<file path="src/rtl/gsim_sched.sv">
// -----------------------------------------------------------------------------
// gsim_sched -- command scheduler for a 16x16 Gauss-Seidel solver.
//
// For every sweep (N_ITER sweeps per solve) and every row, the scheduler
// first issues one MAC command per off-diagonal column. The first of these
// commands carries o_acc_clr. It then issues one UPD command that writes
// X[row] back. The datapath accepts each command with a ready/valid handshake.
//
// Parameters
//   N_ITER        sweeps per solve, 1..16
// Ports
//   i_clk         clock, rising edge
//   i_reset       asynchronous active-high reset
//   i_module_en   solve request level, held by the host until o_done
//   o_busy        solve in progress (ACC or UPD)
//   o_done        solve finished, held until i_module_en falls
//   o_mac_valid   MAC command A[o_row][o_col]*X[o_col] is valid
//   i_mac_ready   datapath accepts the MAC command
//   o_acc_clr     with o_mac_valid: load the product instead of adding it
//   o_upd_valid   request update of X[o_row]
//   i_upd_ready   datapath accepts the update
//   o_row/o_col   current matrix indices
//   o_iter        current sweep index
// -----------------------------------------------------------------------------
module gsim_sched #(
   parameter int N_ITER = 16
) (
   input  logic       i_clk,
   input  logic       i_reset,
   input  logic       i_module_en,
   output logic       o_busy,
   output logic       o_done,
   output logic       o_mac_valid,
   input  logic       i_mac_ready,
   output logic       o_acc_clr,
   output logic       o_upd_valid,
   input  logic       i_upd_ready,
   output logic [3:0] o_row,
   output logic [3:0] o_col,
   output logic [3:0] o_iter
);

   typedef enum logic [1:0] {
      IDLE = 2'd0,
      ACC  = 2'd1,
      UPD  = 2'd2,
      HOLD = 2'd3
   } state_t;

   localparam logic [3:0] LAST_ITER = 4'(N_ITER - 1);

   state_t     state_q, state_d;
   logic [3:0] row_q, row_d;
   logic [3:0] col_q, col_d;
   logic [3:0] iter_q, iter_d;
   logic       done_q, done_d;

   logic [3:0] col_inc;
   logic [3:0] col_next;
   logic [3:0] first_col;
   logic       last_col;

   // Column walk skips the diagonal. Row 0 starts at column 1. Row 15 ends at
   // column 14.
   assign col_inc   = col_q + 4'd1;
   assign col_next  = (col_inc == row_q) ? (col_q + 4'd2) : col_inc;
   assign first_col = (row_q == 4'd0) ? 4'd1 : 4'd0;
   assign last_col  = (row_q == 4'd15) ? (col_q == 4'd14) : (col_q == 4'd15);

   always_comb begin
      state_d = state_q;
      row_d   = row_q;
      col_d   = col_q;
      iter_d  = iter_q;
      done_d  = done_q;
      case (state_q)
         IDLE: begin
            if (i_module_en) begin
               state_d = ACC;
               row_d   = 4'd0;
               col_d   = 4'd1;
               iter_d  = 4'd0;
               done_d  = 1'b0;
            end
         end
         ACC: begin
            if (i_mac_ready) begin
               if (last_col) begin
                  // Column is held so the UPD command still names the row's
                  // final column.
                  state_d = UPD;
               end else begin
                  col_d = col_next;
               end
            end
         end
         UPD: begin
            if (i_upd_ready) begin
               if (row_q != 4'd15) begin
                  // Every row after row 0 begins at column 0.
                  row_d   = row_q + 4'd1;
                  col_d   = 4'd0;
                  state_d = ACC;
               end else if (iter_q != LAST_ITER) begin
                  iter_d  = iter_q + 4'd1;
                  row_d   = 4'd0;
                  col_d   = 4'd1;
                  state_d = ACC;
               end else begin
                  state_d = HOLD;
                  done_d  = 1'b1;
               end
            end
         end
         HOLD: begin
            // A request that dropped mid-solve releases HOLD on the first
            // cycle.
            if (!i_module_en) begin
               state_d = IDLE;
               done_d  = 1'b0;
            end
         end
         default: begin
            state_d = IDLE;
            done_d  = 1'b0;
         end
      endcase
   end

   always_ff @(posedge i_clk or posedge i_reset) begin
      if (i_reset) begin
         state_q <= IDLE;
         row_q   <= 4'd0;
         col_q   <= 4'd0;
         iter_q  <= 4'd0;
         done_q  <= 1'b0;
      end else begin
         state_q <= state_d;
         row_q   <= row_d;
         col_q   <= col_d;
         iter_q  <= iter_d;
         done_q  <= done_d;
      end
   end

   // All outputs come straight from registered state. They cannot change
   // while a command is stalled.
   assign o_busy      = (state_q == ACC) || (state_q == UPD);
   assign o_done      = done_q;
   assign o_mac_valid = (state_q == ACC);
   assign o_acc_clr   = (state_q == ACC) && (col_q == first_col);
   assign o_upd_valid = (state_q == UPD);
   assign o_row       = row_q;
   assign o_col       = col_q;
   assign o_iter      = iter_q;

endmodule

</file>
<file path="config.mk">
export PLATFORM = asap7
export DESIGN_NAME = gsim_sched
export DESIGN_NICKNAME = d
export VERILOG_FILES = /design/src/rtl/gsim_sched.sv
export SDC_FILE = /design/constraint.sdc
export NUM_CORES = 1
export LEC_CHECK = 0
export ABC_AREA = 1
export BUFFER_PORTS_ARGS = -buffer_cell BUFx2_ASAP7_75t_R
export CAP_MARGIN = 20
export CORE_MARGIN = 1
export CORE_UTILIZATION = 57
export CORNER = TC
export DETAILED_ROUTE_END_ITERATION = 8
export PLACE_DENSITY = 0.92
export SKIP_LAST_GASP = 1
export SYNTH_ARGS = -nofsm -noshare
export SYNTH_HDL_FRONTEND = slang
export SYNTH_SLANG_ARGS = --single-unit
</file>
<file path="constraint.sdc">
# times in ps, capacitances in fF
create_clock -name i_clk -period 380 [get_ports i_clk]
set_clock_uncertainty 20 [all_clocks]
set_input_delay 76 -clock i_clk [delete_from_list [all_inputs] [get_ports i_clk]]
set_output_delay 76 -clock i_clk [all_outputs]
set_load 1 [all_outputs]
</file>
==> qor.yml, run 1 <==
clocking:
  clk_pin_slew_ps: 29
  cts_setup_buffers: 0
  cts-root-buf: "BUFx2"
  cts_made_buffers: 3
  clockBufferDepth: 2
  clk_latency_ps: 44
  postCtsResizedCells: 0
  hold_buffers: 0
  cts_tree: "built"
  cts_sinks: 15
  htreeDepth: 1
timing:
  finalSetupViolations: 0
  period_needed_ps: 345
  post-route-period-util: 0.909
  worst_pin_slew_ps: 130
  max_slew_margin: 0.595
  slew_violations: 0
  rsz0062_at_grt: "no"
  tns_ps: 0
  max_freq_ghz: 2.90
  hold_viol_final: 0
finish:
  fin_nets: 201
  drive_above_1_share: 0.349
  diodes: 0
  finish.utilization: 0.702
  areaGrowthSynthToFinish_pct: 17.2
placement:
  hpwl_um: 290
  portBuffers: 21
  gp_congestion: 0.509
setup_path:
  cp-start-kind: "flip-flop"
  path_class: "flip-flop to primary output"
  r2r_setup_slack_ps: 49
  cp_top_family: "flip-flops"
  path_buf_inv: 1
  end_kind: "primary output"
  crit_slowest_cell: "DFFASRHQNx1"
  worstPathMaxFanout: 5
  crit_chain: "AND4x1 > XOR2x2 > AND5x1 > BUFx2"
  cp_data_arrival_time_ps: 249
  slowest_delay_ps: 83
  critPathRequiredTime_ps: 284
route:
  dr_total_vias: 1354
  wl_m4_um: 24
  drc: 0
  dr.first_iter.drc_count: 25
  avgRoutedWirePerCell_um: 1.41
  m3_length_um: 186
  wirelength_m2_um: 110
  antenna_left: 0
  top_layer: "M5"
  routed_wl_um: 333
  drtPass1Iterations: 2
  drt-vias-per-instance: 5.71
yosys:
  yosys-top-cells-count: "19 x INVx1, 17 x NAND2x1, 17 x OAI21x1"
  synth-async-reset-ratio: 1.00
  synth_most_common_cell: "INVx1"
  synth-warning-count: 1
  syn_area_um2: 19.8
  synth_seq_area_share: 0.287
  netlist_instances: 157
  synth.top_cell.area_share: 0.287
  ys_types: 31
  yosysTopAreaCell: "DFFASRHQNx1"
  syn_area_per_cell_um2: 0.126
  synth_ff_type: "DFFASRHQNx1"
  synth_area_leaders: "DFFASRHQNx1 29%, OAI21x1 10%, NAND2x1 7.5%, NOR2x1 6.2%, NOR2x2 4.4%"
  ys_ff_latch: 15
power:
  peakVddDrop_mv: 12.5
  power.density_nw_per_um2: 18000
  p_leak_nw: 16.8
floorplanning:
  floorplan.initialDensity: 0.599
  design.die.area_um2: 62.3
  io_pins: 22
  fp.dieW_um: 7.90
  die_h_um: 7.90
  core-area_um2: 33.1
  core.rowCount: 21
hold_path:
  min_path_type: "input port to async pin"
global_routing:
  grt_overflow: 0
  grt_pass1_wl_um: 574
  grt_pass1_vias: 1337
  grt_max_degree: 16
  grtUsageTotal: 0.0741
job:
  max_cap_viol_count: 0
run_status:
  status: "finished, final reports clean"
[layer usage]
| layer | GRT usage | up-vias |
|---|---|---|
| M5 | 0.0245 | 0 |
| M1 | - | 553 |
| M7 | 0 | - |
| M6 | 0 | 0 |
| M3 | 0.168 | 55 |
| M4 | 0.0271 | 16 |
| M2 | 0.140 | 730 |
[final timing paths]
| kind | start | to | depth (start not counted) |
|---|---|---|---|
| max | o_row[1]$_DFFE_PP0P_ | o_acc_clr | 4 |
| min in group i_clk | o_done$_DFFE_PP0P_ | o_done$_DFFE_PP0P_ | 1 |
| min reg2reg | o_done$_DFFE_PP0P_ | o_done$_DFFE_PP0P_ | 1 |
| min | i_reset | o_done$_DFFE_PP0P_ | 2 |
| max in group asynchronous | i_reset | o_col[2]$_DFFE_PP0P_ | 2 |
| max reg2reg | o_col[1]$_DFFE_PP0P_ | o_col[0]$_DFFE_PP0P_ | 9 |
[layout make-up]
cell class	count	area, um2
multi-input cells	109	12.0
fillers	184	9.84
flip-flops and latches	15	5.69
repair buffers	24	1.79
inverters	28	1.47
well taps	42	1.22
tie cells	15	0.656
clock buffers	4	0.423
[registers in the layout, indices dropped and copies added (netlist names)]
register and count:
o_col 4, state_q 2, o_iter 4, o_done 1, o_row 4
[cell usage in the layout (no fill, tap or decap), types with 4 or more instances in the layout]
cell	Yosys	layout
BUFx2	0	24
INVx1	19	19
OAI21x1	17	17
NAND2x1	17	17
DFFASRHQNx1	15	15
TIEHIx1	1	15
NOR2x1	14	14
AND2x2	9	9
AO21x1	9	9
AOI21x1	7	7
INVx2	6	6
NOR2x2	6	6
OA21x2	5	5
NAND2x2	4	4
[where the power goes]
group | leakage [nW] | internal [mW] | switching, mW
combinational | 13.9 | 0.123 | 0.173
clock | 0.512 | 0.0191 | 0.0154
sequential | 2.31 | 0.0598 | 0.0287
[kinds of logic (layout without fill, tap and decap cells)]
group / after synthesis / after routing / share of synthesized area
AO/OA/AOI/OAI: 39 / 39 / 0.214
XOR/XNOR: 5 / 5 / 0.0412
buffers and inverters: 32 / 56 / 0.107
flip-flops: 15 / 15 / 0.287
other: 1 / 15 / 0.00221
AND/OR/NAND/NOR: 65 / 65 / 0.349
[worst reg2reg max path, stage delays in order (launching register included)]
cell and delay [ps]:
DFFASRHQNx1 109, NOR2x2 30, NOR2x2 21, NOR2x2 14, NOR2x1 13, OAI21x1 41
NOR2x2 27, AOI21x1 17, NAND2x1 15, NAND2x2 11
[metrics by stage]
stage	power, mW	area (um2)	cells	hold WS [ps]	setup WS, ps
2_1_floorplan	0.349	20.4	171	36.1	87.9
3_3_place_gp	0.380	22.8	233	38.0	56.1
3_5_place_dp	0.386	22.8	233	38.2	48.2
4_1_cts	0.421	23.2	237	37.3	32.3
5_1_grt	0.438	23.2	237	38.1	25.9
6_report	0.419	23.2	237	36.9	34.6
No activity file was read; power rests on OpenSTA's default activity.
==> inputs of run 2 (changes only) <==
Settings changed: CELL_PAD_IN_SITES_DETAIL_PLACEMENT set to 0, CELL_PAD_IN_SITES_GLOBAL_PLACEMENT set to 2, CORE_UTILIZATION 57 to 37.
==> run 2 against run 1 <==
Net effect:
- clock-buffer cell count is 1 lower
- critical path depth is 1 lower
- cell area is 0.38% higher
- global-route usage is 2.3 points lower
- register-to-register slack hardly changed
- clock power is 21% lower
- combinational power hardly changed
- power is 2.6% lower
- worst setup slack worse by 4.8 ps
- wire length is 3.3% higher
==> qor.yml, run 2 (same netlist as run 1, synthesis figures left out) <==
hold_path:
  min_path_type: "flip-flop to flip-flop"
placement:
  placedCellCount: 242
  hpwl_um: 285
  gp_congestion: 0.502
  portBuffers: 21
clocking:
  clk_pin_slew_ps: 32
  cts_setup_buffers: 0
  hold_buffers: 0
  htreeDepth: 1
  cts_made_buffers: 3
  cts_tree: "built"
  clk_latency_ps: 45
  cts_sinks: 15
  cts-root-buf: "BUFx2"
  clockBufferDepth: 2
  postCtsResizedCells: 0
finish:
  diodes: 0
  fin_nets: 200
  areaGrowthSynthToFinish_pct: 17.7
  drive_above_1_share: 0.345
  final_common_cell: "BUFx2"
  finish.utilization: 0.456
  most-common-layout-cells: "24 x BUFx2, 19 x INVx1, 17 x OAI21x1, 17 x NAND2x1"
  fin_cells: 246
timing:
  hold_viol_final: 0
  fin_hold_ws_ps: 36.6
  max_slew_margin: 0.575
  rsz0062_at_grt: "no"
  worst_pin_slew_ps: 136
  slew_violations: 0
  post-route-period-util: 0.922
  max_freq_ghz: 2.86
  period_needed_ps: 350
  tns_ps: 0
  finalSetupViolations: 0
setup_path:
  cp_data_arrival_time_ps: 254
  worstPathMaxFanout: 7
  path_class: "flip-flop to primary output"
  critPathRequiredTime_ps: 284
  end_kind: "primary output"
  cp-start-kind: "flip-flop"
route:
  wl_m4_um: 23
  m3_length_um: 175
  drtPass1Iterations: 2
  avgRoutedWirePerCell_um: 1.40
  dr.first_iter.drc_count: 18
  dr_total_vias: 1387
  drc: 0
  routed_wl_um: 344
  drt-vias-per-instance: 5.64
  wirelength_m2_um: 133
  antenna_left: 0
floorplanning:
  design.die.area_um2: 86.8
  io_pins: 22
  fp.dieW_um: 9.32
  core-area_um2: 51.2
  floorplan.initialDensity: 0.387
  core.rowCount: 26
  die_h_um: 9.32
run_status:
  status: "finished, final reports clean"
global_routing:
  grtUsageTotal: 0.0514
  grt_overflow: 0
  grt_max_degree: 16
  grt_pass1_vias: 1335
  grt_pass1_wl_um: 579
power:
  p_leak_nw: 16.4
  power.density_nw_per_um2: 17500
  peakVddDrop_mv: 2.61
  power_uw: 408
job:
  max_cap_viol_count: 0
[run 2: changes by cell type in the layout (fill, tap and decap cells not counted)]
cell / delta
BUFx3: -1
INVx4: +1
BUFx10: -1
[run 2: path summary, 6_finish.rpt]
path / start / to / slack, ps / depth (start not counted)
worst max-delay path: o_col[1]$_DFFE_PP0P_ / o_acc_clr / 30 / 3
worst min-delay path: o_done$_DFFE_PP0P_ / o_done$_DFFE_PP0P_ / 37 / 1
worst max register to register: o_col[1]$_DFFE_PP0P_ / o_col[0]$_DFFE_PP0P_ / 50 / 9
worst min register to register: o_done$_DFFE_PP0P_ / o_done$_DFFE_PP0P_ / 37 / 1
max in group asynchronous: i_reset / o_col[1]$_DFFE_PP0P_ / 275 / 2
min in group asynchronous: i_reset / o_done$_DFFE_PP0P_ / 37 / 2
[run 2: power by group]
group          internal [mW]  switching [mW]  total (mW)
Combinational          0.121           0.172       0.293
Sequential            0.0597          0.0277      0.0874
Clock                0.00945          0.0177      0.0271
Total                  0.191           0.217       0.408
[run 2: worst max-delay path, stage by stage (launching register included)]
cell and delay [ps]:
DFFASRHQNx1 108, BUFx3 39, AND5x1 40, BUFx2 20
[run 2: layer usage]
layer	track usage	vias up	share of wire
M1	-	552	-
M2	0.111	770	0.39
M3	0.105	49	0.51
M4	0.0159	16	0.067
M5	0.0176	0	0.035
M6	0	0	0
M7	0	-	0
[run 2: area by class of cell]
cell class,count,area (um2)
tie cells,15,0.656
well taps,52,1.52
repair buffers,23,1.71
flip-flops and latches,15,5.69
multi-input cells,109,12.0
clock buffers,3,0.219
fillers,284,27.9
inverters,28,1.47
clock inverters,1,0.0875
[run 2: through the flow]
step	worst slack, ps	cell area [um2]
after floorplan	87.9	20.4
after global placement	55.5	23.0
after detailed placement	49.1	23.0
after CTS	28.4	23.3
after global routing	23.1	23.3
final	29.8	23.3
